### src/rtl/fifo_wr_arbiter.sv
// Round-robin, burst-limited arbiter feeding a registered FIFO write port.
// Define FIFO_ARB_PRIO_EN to add the prio_req pre-emption input for requester 0.
module fifo_wr_arbiter #(
    parameter int NUM_REQ = 4,
    parameter int DW      = 8,
    parameter int BURST   = 4
) (
    input  logic                       clk,
    input  logic                       rst_n,
    input  logic [NUM_REQ-1:0]         req_valid,
    input  logic [NUM_REQ*DW-1:0]      req_data,
    output logic [NUM_REQ-1:0]         req_ready,
    output logic                       fifo_we,
    output logic [DW-1:0]              fifo_data,
    input  logic                       fifo_full,
`ifdef FIFO_ARB_PRIO_EN
    input  logic                       prio_req,
`endif
    output logic [$clog2(NUM_REQ)-1:0] grant_id
);

    localparam int          IW      = $clog2(NUM_REQ);
    localparam logic [31:0] NREQ_U  = 32'(NUM_REQ);
    localparam logic [4:0]  BURST_C = 5'(BURST);

    localparam logic [0:0] S_IDLE = 1'b0;
    localparam logic [0:0] S_OWN  = 1'b1;

    logic [0:0]    state_reg, state_next;
    logic [IW-1:0] owner_reg, owner_next;
    logic [IW-1:0] last_grant_reg, last_grant_next;
    logic [4:0]    beat_cnt_reg, beat_cnt_next;
    logic          fifo_we_reg, fifo_we_next;
    logic [DW-1:0] fifo_data_reg, fifo_data_next;
    logic [IW-1:0] grant_id_reg, grant_id_next;

    logic [DW-1:0] data_arr [NUM_REQ];
    logic [31:0]   cand;
    logic          scan_hit;
    logic [IW-1:0] scan_idx;
    logic          own_active;
    logic          prio_hit;
    logic          sel_hit;
    logic [IW-1:0] sel_idx;
    logic          load_en;
    logic          xfer;

    generate
        for (genvar gi = 0; gi < NUM_REQ; gi++) begin : g_req
            assign data_arr[gi]  = req_data[gi*DW +: DW];
            assign req_ready[gi] = rst_n && load_en && sel_hit &&
                                   (sel_idx == IW'(gi)) && req_valid[gi];
        end
    endgenerate

`ifdef FIFO_ARB_PRIO_EN
    assign prio_hit = prio_req && req_valid[0];
`else
    assign prio_hit = 1'b0;
`endif

    // The output register can take a new beat whenever it is empty or draining.
    assign load_en    = !fifo_we_reg || !fifo_full;
    assign xfer       = |(req_valid & req_ready);
    assign own_active = (state_reg == S_OWN) && req_valid[owner_reg] &&
                        (beat_cnt_reg < BURST_C);

    // Walk from the highest offset down so the nearest valid requester after
    // last_grant is the one left standing.
    always_comb begin
        scan_hit = 1'b0;
        scan_idx = '0;
        cand     = '0;
        for (int k = NUM_REQ; k >= 1; k--) begin
            cand = 32'(last_grant_reg) + 32'(k);
            if (cand >= NREQ_U)
                cand = cand - NREQ_U;
            if (req_valid[cand[IW-1:0]]) begin
                scan_hit = 1'b1;
                scan_idx = cand[IW-1:0];
            end
        end
    end

    always_comb begin
        sel_hit = scan_hit;
        sel_idx = scan_idx;
        if (prio_hit) begin
            sel_hit = 1'b1;
            sel_idx = '0;
        end else if (own_active) begin
            sel_hit = 1'b1;
            sel_idx = owner_reg;
        end
    end

    always_comb begin
        state_next      = state_reg;
        owner_next      = owner_reg;
        last_grant_next = last_grant_reg;
        beat_cnt_next   = beat_cnt_reg;
        fifo_we_next    = fifo_we_reg;
        fifo_data_next  = fifo_data_reg;
        grant_id_next   = grant_id_reg;
        if (load_en) begin
            fifo_we_next = xfer;
            if (xfer) begin
                fifo_data_next = data_arr[sel_idx];
                grant_id_next  = sel_idx;
                if (prio_hit) begin
                    // Priority beats leave last_grant alone so rotation resumes.
                    state_next    = S_IDLE;
                    beat_cnt_next = '0;
                end else if (own_active) begin
                    if (beat_cnt_reg + 5'd1 == BURST_C) begin
                        state_next    = S_IDLE;
                        beat_cnt_next = '0;
                    end else begin
                        beat_cnt_next = beat_cnt_reg + 5'd1;
                    end
                end else begin
                    owner_next      = sel_idx;
                    last_grant_next = sel_idx;
                    if (BURST_C == 5'd1) begin
                        state_next    = S_IDLE;
                        beat_cnt_next = '0;
                    end else begin
                        state_next    = S_OWN;
                        beat_cnt_next = 5'd1;
                    end
                end
            end else if (state_reg == S_OWN && !own_active) begin
                state_next    = S_IDLE;
                beat_cnt_next = '0;
            end
        end
    end

    always_ff @(posedge clk or negedge rst_n) begin
        if (!rst_n) begin
            state_reg      <= S_IDLE;
            owner_reg      <= '0;
            last_grant_reg <= IW'(NUM_REQ - 1);
            beat_cnt_reg   <= '0;
            fifo_we_reg    <= 1'b0;
            fifo_data_reg  <= '0;
            grant_id_reg   <= '0;
        end else begin
            state_reg      <= state_next;
            owner_reg      <= owner_next;
            last_grant_reg <= last_grant_next;
            beat_cnt_reg   <= beat_cnt_next;
            fifo_we_reg    <= fifo_we_next;
            fifo_data_reg  <= fifo_data_next;
            grant_id_reg   <= grant_id_next;
        end
    end

    assign fifo_we   = fifo_we_reg;
    assign fifo_data = fifo_data_reg;
    assign grant_id  = grant_id_reg;

endmodule

### config.mk
export PLATFORM = asap7
export DESIGN_NAME = fifo_wr_arbiter
export DESIGN_NICKNAME = d
export VERILOG_FILES = /design/src/rtl/fifo_wr_arbiter.sv
export SDC_FILE = /design/constraint.sdc
export NUM_CORES = 1
export LEC_CHECK = 0
export BUFFER_PORTS_ARGS = -buffer_cell BUFx2_ASAP7_75t_R
export CORE_MARGIN = 1
export CORE_UTILIZATION = 46
export CORNER = BC
export DETAILED_ROUTE_END_ITERATION = 8
export GPL_TIMING_DRIVEN = 0
export PLACE_DENSITY = 0.85
export SETUP_SLACK_MARGIN = 20.0
export SLEW_MARGIN = 20
export SYNTH_ARGS = -nofsm -noshare
export SYNTH_HDL_FRONTEND = slang
export SYNTH_SLANG_ARGS = --single-unit
### constraint.sdc
# times in ps, capacitances in fF
create_clock -name clk -period 235 [get_ports clk]
set_input_delay 47 -clock clk [delete_from_list [all_inputs] [get_ports clk]]
set_output_delay 47 -clock clk [all_outputs]
set_load 3 [all_outputs]
# Yosys cells after proc, flatten, opt, wreduce, memory -nomap -nowiden
# Index checks and enable logic that the tools add are counted.
word_totals:
  inputBits: 39
  mem_bits_ro: 0
  wordCells: 94
  latchBits: 0
  register_bits: 21
  n_memories: 0
  ramBits: 0
op_classes:
  muxes: 35
  bitwise_logic: 3
  eq_ne: 5
  n_lt_le_gt_ge: 11
  mul: 0
  reduce_logical: 24
  add_sub_neg: 9
  shifts: 0
  div: 0
ops:
  columns: ["op", "count"]
  rows:
  - ["5-bit two-way mux", 4]
  - ["2-bit two-way mux", 9]
  - ["8-bit binary-select mux with 2-bit select", 1]
  - ["8-bit two-way mux", 2]
  - ["2-bit by 3-bit < comparator with 1-bit output (second input constant)", 5]
  - ["1-bit two-way mux", 14]
  - ["1-bit logical AND", 13]
  - ["3-bit greater-or-equal comparator (second input constant)", 4]
  - ["1-bit binary-select mux with 2-bit select", 5]
  - ["2-bit by 1-bit subtractor with 2-bit output (second input constant)", 4]
  - ["2-bit by 2-bit adder with 3-bit output (second input constant)", 2]
  - ["3-bit AND reduction", 2]
  - ["5-bit by 1-bit adder with 5-bit output (second input constant)", 1]
  - ["5-bit by 3-bit == test with 1-bit output (second input constant)", 1]
  - ["5-bit by 3-bit < comparator with 1-bit output (second input constant)", 1]
  - ["2-bit by 3-bit adder with 4-bit output (second input constant)", 1]
  - ["4-bit bitwise AND", 1]
  - ["2-bit == test (second input constant)", 2]
  - ["4-bit by 3-bit greater-or-equal comparator with 1-bit output (second input constant)", 1]
  - ["2-bit AND reduction", 2]
  - ["4-bit OR reduction", 1]
  - ["2-bit by 1-bit adder with 3-bit output (second input constant)", 1]
  - ["1-bit logical NOT", 3]
  - ["3-bit by 2-bit inequality test with 1-bit output (second input constant)", 1]
  - ["6 further kinds", 6]

# Depth between registers and ports, before layout
# Gate-level depths: netlist (run 1).
depth:
  word_depth: 17
  mapped_depth: 10
  depth_no_buf: 7

# Least setup slack after synthesis (run 1)
# OpenSTA, ideal clock, no wires.
synth_path:
  path_type: "register -> output"
  startpoint: "register owner_reg[0]"
  endpoint: "output port req_ready[2]"
  t_arrival_ps: 208.9
  slack_ps: -20.9
  stages_incl_launch_ff: 8
  path_buffers: 1
  required_ps: 188.0
  path_cell_list: "DFFASRHQNx1 -> AND2x2 -> AO21x1 -> AOI22x1 -> NAND3x1 -> NAND2x1 -> BUFx2 -> AND3x1"
synth_between:
  elab_chain_cells: 8
  word_cells_on_any_way: 10
  cone_classes: "1 x eq/ne; 4 x mux; 5 x reduce/logical"
synth_rtl:
  columns: ["element", "line_no", "source"]
  rows:
  - ["start, declared", "30", "logic [IW-1:0] owner_reg, owner_next;"]
  - ["start signal, assigned", "150", "owner_reg <= owner_next;"]
  - ["1-bit binary-select mux with 2-bit select", "65", "assign own_active = (state_reg == S_OWN) && req_valid[owner_reg] &&"]
  - ["1-bit two-way mux (implied by the code)", "65", null]
  - ["1-bit logical AND (2 in series)", "65", null]
  - ["2-bit two-way mux or 1-bit two-way mux (tied branches)", "91", "end else if (own_active) begin"]
  - ["2-bit == test or 1-bit logical AND (tied branches)", "52, 51", null]
  - ["1-bit logical AND *", "51", "assign req_ready[gi] = rst_n && load_en && sel_hit &&"]
  - ["1-bit logical AND *", "52", "(sel_idx == IW'(gi)) && req_valid[gi];"]
  - ["end, declared", "12", "output logic [NUM_REQ-1:0] req_ready,"]
# Mark *: on every way between the ends. The rest lies on a longest branch, timed or not. The select of a mux whose other input is x is not followed.

# Final worst setup path (run 1)
layout_path:
  startpoint: "register last_grant_reg[0]"
  endpoint: "output port req_ready[2]"
layout_between:
  elab_chain_cells: 13
  word_cells_on_any_way: 38
  cone_classes: "8 x add/sub; 4 x order compare; 1 x eq/ne; 22 x mux; 3 x reduce/logical"
layout_rtl:
  columns: ["element", "line_no", "source"]
  rows:
  - ["start, declared", "31", "logic [IW-1:0] last_grant_reg, last_grant_next;"]
  - ["start signal, assigned", "143", "last_grant_reg <= IW'(NUM_REQ - 1);"]
  - ["start signal, assigned", "151", "last_grant_reg <= last_grant_next;"]
  - ["2-bit by 3-bit adder with 4-bit output", "75", "cand = 32'(last_grant_reg) + 32'(k);"]
  - ["4-bit by 3-bit greater-or-equal comparator with 1-bit output or 2-bit by 1-bit subtractor with 2-bit output (tied branches)", "76, 77", null]
  - ["2-bit two-way mux", "76", "if (cand >= NREQ_U)"]
  - ["1-bit binary-select mux with 2-bit select", "78", "if (req_valid[cand[IW-1:0]]) begin"]
  - ["1-bit two-way mux (implied by the code)", "78", null]
  - ["2-bit two-way mux or 1-bit two-way mux (tied branches) (4 in series)", "78", null]
  - ["2-bit two-way mux or 1-bit two-way mux (tied branches)", "91", null]
  - ["2-bit == test or 1-bit logical AND (tied branches)", "52, 51", null]
  - ["1-bit logical AND *", "51", null]
  - ["1-bit logical AND *", "52", null]
# Marked as above.

==> results of run 1 <==
-- power by group through the flow --
| stage | combinational, W | sequential [W] | clock (W) |
|---|---|---|---|
| floorplan | 0.000520 | 0.000233 | 0 |
| global placement | 0.000612 | 0.000237 | 0 |
| detailed placement | 0.000616 | 0.000238 | 0 |
| CTS | 0.000780 | 0.000225 | 0.0000740 |
| global route | 0.000841 | 0.000229 | 0.0000772 |
| finish | 0.000814 | 0.000226 | 0.0000742 |
-- logic make-up (layout without fill, tap and decap cells) --
family / count (synthesis) / after routing
flops: 18 / 18
other cells: 1 / 18
buf+inv: 29 / 108
simple gates: 60 / 60
compound gates: 48 / 48
-- path summary, 6_finish.rpt --
kind | start | end | slack (ps)
setup / recovery | last_grant_reg[0] | req_ready[2] | -42
hold / removal | rst_n | grant_id[1] | 19
setup reg to reg | last_grant_reg[0] | fifo_data[3] | -15
hold reg to reg | grant_id[0] | grant_id[0] | 49
max in group asynchronous | rst_n | last_grant_reg[1] | 182
min in group clk | fifo_full | fifo_we | 35
-- cell usage in the layout (no fill, tap or decap), types with 4 or more instances in the layout --
cell type,instances
NAND2x1,6
AND2x2,8
AO22x2,6
NOR2x1,5
AO21x1,19
BUFx6f,11
AND3x1,17
OA21x2,4
BUFx2,52
TIEHIx1,18
DFFASRHQNx1,18
AOI21x1,6
OR3x2,5
AND4x1,5
BUFx3,23
INVx1,20
-- layer usage --
| layer | vias up | part of all wire (%) | wire length, µm | GRT usage [%] |
|---|---|---|---|---|
| M2 | 967 | 32 | 154 | 17.45 |
| M3 | 118 | 50 | 240 | 18.08 |
| M1 | 724 | - | - | - |
| M5 | 0 | 5.8 | 28 | 4.030 |
| M7 | - | 0 | 0 | 0 |
| M4 | 30 | 12 | 58 | 1.950 |
| M6 | 0 | 0 | 0 | 0 |
-- cell type report --
type	count	area share [%]
Clock buffer	4	1.338
Tap cell	46	4.559
Inverter	20	2.973
Sequential cell	18	23.19
Timing Repair Buffer	75	21.75
Multi-Input combinational cell	108	39.94
Buffer	9	3.568
Tie cell	18	2.676
-- worst max-delay path, stage by stage, from the launching register on --
cell	delay [ps]
DFFASRHQNx1	57
AND3x1	17
AO221x1	26
AO221x1	26
BUFx6f	15
NAND2x2	8
BUFx6f	16
AND3x4	18
BUFx6f	12
-- Yosys cell counts, drive strengths merged --
master	count	share of area, %
AO21	21	9.4
DFFASRHQN	18	35
AND4	6	3.2
AOI22	2	1.5
NOR2	5	2.2
NAND2	9	4.0
OR3	6	3.0
OR4	1	0.52
AOI21	6	3.6
AO221	2	1.5
NAND3	2	1.6
OR2	1	0.45
INV	20	4.5
OAI21	1	0.59
AO32	1	0.59
TIEHI	1	0.22
BUF	9	4.6
AO22	8	5.3
AND3	19	8.5
OA222	3	2.7
AND2	11	5.2
OA21	4	2.1
-- per-stage QoR --
step | instances | setup TNS, ps | utilization (%) | hold slack (ps)
floorplan | 173 | -6.437 | - | 21.21
global placement | 270 | -134.6 | 65.00 | 48.06
detailed placement | 270 | -141.4 | 65.00 | 48.43
CTS | 295 | -155.1 | 72.03 | 18.51
global route | 298 | -261.2 | 73.12 | 16.65
finish | 298 | -218.8 | 73.12 | 18.54
-- timing repair --
| item | 4_1_cts | 5_1_grt |
|---|---|---|
| pin swaps | 11 | 7 |
| hold buffers | 0 | 0 |
| resized for setup | 23 | 2 |
| setup buffers | 21 | 3 |
| endpoints found under the setup margin | 12 | 12 |
| gates cloned | 0 | 0 |
==> run metrics, run 1 <==
status=complete, but fails checks; failing checks=negative setup slack; I/O pins=54; simple-gate share of the synthesized area=28.75%; vias per cell=6.171; Sw Share=38.75%; vias in the first global route=1764; Logic pwr share=73.1%; RSZ-0062 raised after global routing=yes; Pint=0.0006824 W; WP data required=188 ps; CP arrival=230 ps; period utilization=118.0%; PwrDens=37860 mW/mm²; Placeable Area=40.24 µm²; Antenna Cells=0; Mapped Cells=156; post-synthesis xor/xnor area fraction=0%; power share of the clock group=6.7%; worst min path class=in -> async; area taken by multi-input logic gates=11.75 µm²; Tmin final=277.2 ps; Clk Latency, worst-skew pair=33 ps; Avg Synthesized Cell Area=0.1258 µm²; placed inst area=26.16 µm²; sequential standard cell area=6.823 µm²; Leakage=16.96 nW; Clock Skew=2.474 ps; grt ovf=0; drt total wl=482 µm; Hold Vio Cnt, Final=0; antenna-violating nets left=0; layout cell share with drive strength beyond 1=50.40%; first-pass GRT wire length=766 µm; Seq pwr share=20.3%; Placer Congestion=0.4922; Starting Density=48.77%; GRT Total Usage=8.519%; die width=8.531 µm; H-tree depth=1; Die ar.=72.78 µm²; Final Slew Violations=0; max FFs per register=8; Max Fclk=3607 MHz; largest net degree at the start of global routing=21; Worst VDD drop=0.01140 V; Row Count=23; CTS root buf=BUFx2; R2R depth=11; Nets=292; Max-Cap Viols=0; CP max FO=5; filler cell count=220; CTS buffer count=3; Slew HR=78.59%; area of the mapped netlist=19.63 µm²; Post-Layout Inst Area=29.42 µm²; Worst Setup Slack, final=-42.23 ps; CP Capture Type=output port; DRT iter0 DRCs=72; CTS tree=built; Worst Setup Path Type=reg -> out; main combinational cell family by area after synthesis=simple AND/OR/NAND/NOR gates; YS warnings=1; startpoint type of the worst setup path=register; CTS sink cnt=18; via count=1839; #FFs+latches synth=18; worst-margin pin slew=68.50 ps; Die Span Y=8.531 µm; first drt pass iteration count=2; Cell variety after synth=27; Tot Pwr=0.001114 W; Compound-Gate Fraction of Synth Area=27.19%; DRC errors left=0; P_sw=0.0004317 W; CTS Buffer Depth=2; Buffers on Ports=51; area grow syn2layout=49.92%; DP Worst Slack=-32.58 ps; Avg WL per Cell=1.617 µm; Final Setup Violations=9; Adder-Cell Fraction of Synth Area=0%; Seq/Total Area, Yosys=34.77%; Detailed Place HPWL=347.6 µm; Reg clk slew, reported paths=24 ps
(Power assumes the default switching activity.)
==> run 2: changes to the inputs <==
Settings changed: CORE_ASPECT_RATIO from default to 1.4.
==> run metrics, run 2 (synthesis results as in run 1) <==
failing checks=negative setup slack; Slew HR=78.26% (-0.34 points); Tmin final=275.0 ps (-2.200 ps); drt total wl=459 µm (-4.8%); Max-Cap Viols=0 (unchanged); Nets=289 (-1.0%); Avg WL per Cell=1.505 µm (-7.0%); Starting Density=47.60% (-1.2 points); largest net degree at the start of global routing=21 (unchanged); first drt pass iteration count=3 (+1); DP Worst Slack=-33.98 ps (-1.397 ps); worst min path class=in -> async; Die ar.=73.15 µm² (+0.52%); H-tree depth=1 (unchanged); Reg clk slew, reported paths=24 ps (about the same); Worst Setup Path Type=reg -> out; WP data required=188 ps (about the same); CP arrival=228 ps (-2 ps); area grow syn2layout=49.63%; antenna-violating nets left=0 (unchanged); most common cell after layout, fill and taps aside=BUFx2; Detailed Place HPWL=353.8 µm (+1.8%); Final Slew Violations=0 (unchanged); GRT Total Usage=7.770% (-0.75 points); Die Span Y=9.728 µm (+14%); CTS Buffer Depth=2 (unchanged); grt ovf=0 (unchanged); Clk Latency, worst-skew pair=33 ps (about the same); DRT iter0 DRCs=45 (-38%); R2R Path Start=last_grant_reg[0]; Row Count=28 (+22%); CTS buffer count=3 (unchanged); RSZ-0062 raised after global routing=yes; CTS sink cnt=18 (unchanged); Placer Congestion=0.4832 (-1.8%); fin util=71.22% (-1.9 points); die width=7.520 µm (-12%); CP Capture Type=output port; Max Fclk=3636 MHz (+0.80%); max FFs per register=8 (unchanged); Leakage=16.64 nW (-1.9%); hold_buf cts=0 (unchanged); CTS tree=built; vias per cell=5.872 (-4.8%); filler cell count=222 (+0.91%); CP max FO=4 (-1); first-pass GRT wire length=764 µm (-0.26%); Placeable Area=41.23 µm² (+2.5%); startpoint type of the worst setup path=register; commonest cells after routing, fill and taps aside=BUFx2 (52), INVx1 (20), BUFx3 (19), AO21x1 (19); Clock Skew=2.423 ps (-0.05105 ps); I/O pins=54 (unchanged); Tot Pwr=0.001090 W (-2.2%); status=complete, but fails checks; PwrDens=37100 mW/mm² (-2.0%); Worst Setup Slack, final=-40.03 ps (+2.200 ps); Worst Setup SP=last_grant_reg[0]; Worst VDD drop=0.01750 V (+54%); Antenna Cells=0 (unchanged); DRC errors left=0 (unchanged); smallest hold slack=18.98 ps (+0.4425 ps); Post-Layout Cell Count=305 (+2.3%); vias in the first global route=1805 (+2.3%); Hold Vio Cnt, Final=0 (unchanged); Final Setup Violations=9 (unchanged); Buffers on Ports=51 (unchanged); layout cell share with drive strength beyond 1=49.80% (-0.60 points); via count=1791 (-2.6%); worst-margin pin slew=69.58 ps (+1.082 ps); period utilization=117.0% (-0.94 points); dpl cells=280 (+3.7%); CTS root buf=BUFx2
-- run 2: cell types whose count changed in the layout (fill, tap and decap cells not counted) --
| cell | delta |
|---|---|
| BUFx6f | +1 |
| BUFx3 | -4 |
| BUFx12f | -1 |
| BUFx4f | +1 |
-- run 2: what timing repair did --
action	CTS	global route
setup endpoints to repair	12	12
pin swaps	8	8
setup buffers	20	1
gates resized for setup	25	1
-- run 2: area by class of cell --
| type | instances | area [µm²] | area share [%] |
|---|---|---|---|
| inverter | 20 | 0.8748 | 2.979 |
| buffer | 9 | 1.050 | 3.575 |
| tie | 18 | 0.7873 | 2.681 |
| tap | 56 | 1.633 | 5.561 |
| multi-input combinational | 108 | 11.75 | 40.02 |
| clock buffer | 4 | 0.3937 | 1.341 |
| timing repair buffer | 72 | 6.051 | 20.61 |
| sequential | 18 | 6.823 | 23.24 |
-- run 2: path summary, 6_finish.rpt --
path | end | slack [ps] | cells after the start
worst max-delay path | req_ready[2] | -40 | 8
worst min-delay path | grant_id[0] | 19 | 1
worst max register to register | fifo_data[4] | -8 | 11
worst min register to register | grant_id[0] | 48 | 2
max in group asynchronous | last_grant_reg[1] | 179 | 1
min in group clk | fifo_we | 34 | 3
-- run 2: stage by stage --
step                      TNS (ps)  area [µm²]
after floorplan             -6.437       21.10
after global placement      -118.2       26.45
after detailed placement    -137.5       26.45
after CTS                   -140.6       29.25
after global routing        -222.3       29.36
final                       -171.9       29.36
-- run 2: critical path, cell delays in order (launching register included) --
cell         delay [ps]
DFFASRHQNx1          55
AND3x1               17
AO221x1              25
AO221x1              26
BUFx6f               15
NAND2x2               9
BUFx6f               16
AND3x4               18
BUFx6f               12
-- run 2: where the power goes --
group | total [W] | leakage, nW | internal (W) | switching [W]
logic | 0.000792 | 14.2 | 0.000434 | 0.000358
registers | 0.000224 | 2.12 | 0.000194 | 0.0000299
clock network | 0.0000735 | 0.283 | 0.0000364 | 0.0000370
total | 0.00109 | 16.6 | 0.000665 | 0.000425
-- run 2: layer usage --
metal / track usage (%) / share of wire [%] / vias up / routed length [µm]
M6: 0 / 0 / 0 / 0
M5: 3.583 / 7.2 / 0 / 33
M1: - / - / 718 / -
M7: 0 / 0 / - / 0
M3: 17.39 / 53 / 118 / 243
M4: 1.894 / 8.9 / 33 / 41
M2: 14.53 / 31 / 922 / 140
==> run 3: changes to the inputs <==
Settings changed: CORE_UTILIZATION 46 to 55, PLACE_DENSITY 0.85 to 0.94, SKIP_CTS_REPAIR_TIMING from default to 1.
Clock period 235 ps to 340 ps, I/O delays scaled along.
==> run metrics, run 3 (synthesis results as in run 1) <==
worst min path class=in -> async; drt total wl=458 µm (-0.22%); Worst VDD drop=0.01017 V (-42%); register-to-register setup slack=101 ps (+109 ps); Avg WL per Cell=1.590 µm (+5.7%); Nets=278 (-3.8%); DRC errors left=0 (unchanged); CP Capture Type=output port; Final Setup Violations=0 (-9); Clock Skew=2.420 ps (-0.003410 ps); layout cell share with drive strength beyond 1=44.12% (-5.7 points); most common cell after layout, fill and taps aside=BUFx2; Slew HR=78.62% (+0.37 points); vias in the first global route=1649 (-8.6%); CP max FO=10 (+6); Row Count=25 (-11%); area grow syn2layout=38.26%; RSZ-0062 raised after global routing=yes; status=finished clean; Clk Latency, worst-skew pair=34 ps (about the same); R2R Path Start=owner_reg[0]; Placeable Area=33.90 µm² (-18%); DP Worst Slack=20.32 ps (+54.29 ps); CP arrival=253 ps (+25 ps); worst-margin pin slew=68.41 ps (-1.176 ps); CTS buffer count=3 (unchanged); CTS Buffer Depth=2 (unchanged); Worst Setup Slack, final=18.80 ps (+58.83 ps); Critical Path, Cell by Cell=AND2x2 > AO21x2 > AOI22x1 > NAND3x2 > NAND2x2 > BUFx3 > AND3x1 > BUFx2; vias per cell=6.125 (+4.3%); max incr delay on CP=56 ps (+2 ps); Die Span Y=9.067 µm (-6.8%); CP bufs+invs=2 (-1); die width=7.048 µm (-6.3%); CTS root buf=BUFx2; antenna-violating nets left=0 (unchanged); Crit-path slowest cell=DFFASRHQNx1; Placer Congestion=0.4933 (+2.1%); Die ar.=63.90 µm² (-13%); WP data required=272 ps (+84 ps); Detailed Place HPWL=358.2 µm (+1.2%); Worst Setup Path Type=reg -> out; first drt pass iteration count=2 (-1); Final Slew Violations=0 (unchanged); Worst Setup SP=owner_reg[0]; GRT Total Usage=8.621% (+0.85 points); I/O pins=54 (unchanged); commonest cells after routing, fill and taps aside=BUFx2 (56), INVx1 (20), AO21x1 (19); CP top delay family=simple AND/OR/NAND/NOR gates; Antenna Cells=0 (unchanged); Starting Density=57.89% (+10 points); fin util=80.04% (+8.8 points); Leakage=14.44 nW (-13%); CTS sink cnt=18 (unchanged); RR Endpoint=fifo_data[5]; Max-Cap Viols=0 (unchanged); Max Fclk=3113 MHz; Reg clk slew, reported paths=23 ps (about the same); first-pass GRT wire length=709 µm (-7.2%); R2R depth=9 (-2); startpoint type of the worst setup path=register; DRT iter0 DRCs=55 (+22%); PwrDens=24340 mW/mm² (-34%); largest net degree at the start of global routing=21 (unchanged); via count=1764 (-1.5%); period utilization=94.47%; Tmin final=321.2 ps; H-tree depth=1 (unchanged); Hold Vio Cnt, Final=0 (unchanged); Buffers on Ports=51 (unchanged); grt ovf=0 (unchanged); CTS tree=built; max FFs per register=8 (unchanged)
-- run 3: worst max-delay path by stage --
stage	endpoint	cells past startpoint	slack, ps
final	req_ready[2]	8	19
after global routing	req_ready[2]	8	10
after CTS	req_ready[2]	8	-2
after detailed placement	req_ready[2]	9	20
after global placement	req_ready[2]	9	22
after floorplan	req_ready[2]	8	53
-- run 3: where the power goes --
part / switching (W) / internal (W) / total, W
registers: 0.0000242 / 0.000134 / 0.000158
clock network: 0.0000257 / 0.0000252 / 0.0000508
logic: 0.000223 / 0.000229 / 0.000451
-- run 3: per-stage QoR --
step | std cells | power, W | hold WS, ps | cell area (µm²) | setup TNS, ps
finish | 288 | 0.0006604 | 39.44 | 27.13 | 0
CTS | 278 | 0.0006114 | 40.72 | 25.94 | -1.632
detailed placement | 274 | 0.0005620 | 50.54 | 25.54 | 0
global route | 288 | 0.0006838 | 38.87 | 27.13 | 0
floorplan | 173 | 0.0004914 | 42.21 | 20.37 | 0
global placement | 274 | 0.0005571 | 47.80 | 25.54 | 0
-- run 3: final cells by class --
| type | count | area [µm²] |
|---|---|---|
| fillers | 170 | 6.765 |
| repair buffers | 61 | 4.593 |
| plain buffers | 9 | 0.9331 |
| clock buffers | 4 | 0.3937 |
| tie cells | 18 | 0.7873 |
| well taps | 50 | 1.458 |
| flip-flops and latches | 18 | 6.823 |
| multi-input cells | 108 | 11.27 |
| inverters | 20 | 0.8748 |
-- run 3: layer usage --
layer  GRT usage (%)  vias up  routed length, µm
M1                 -      696                  -
M2             16.51      909                135
M3             19.22      130                243
M4             2.409       29                 54
M5             3.492        0                 25
M6                 0        0                  0
M7                 0        -                  0
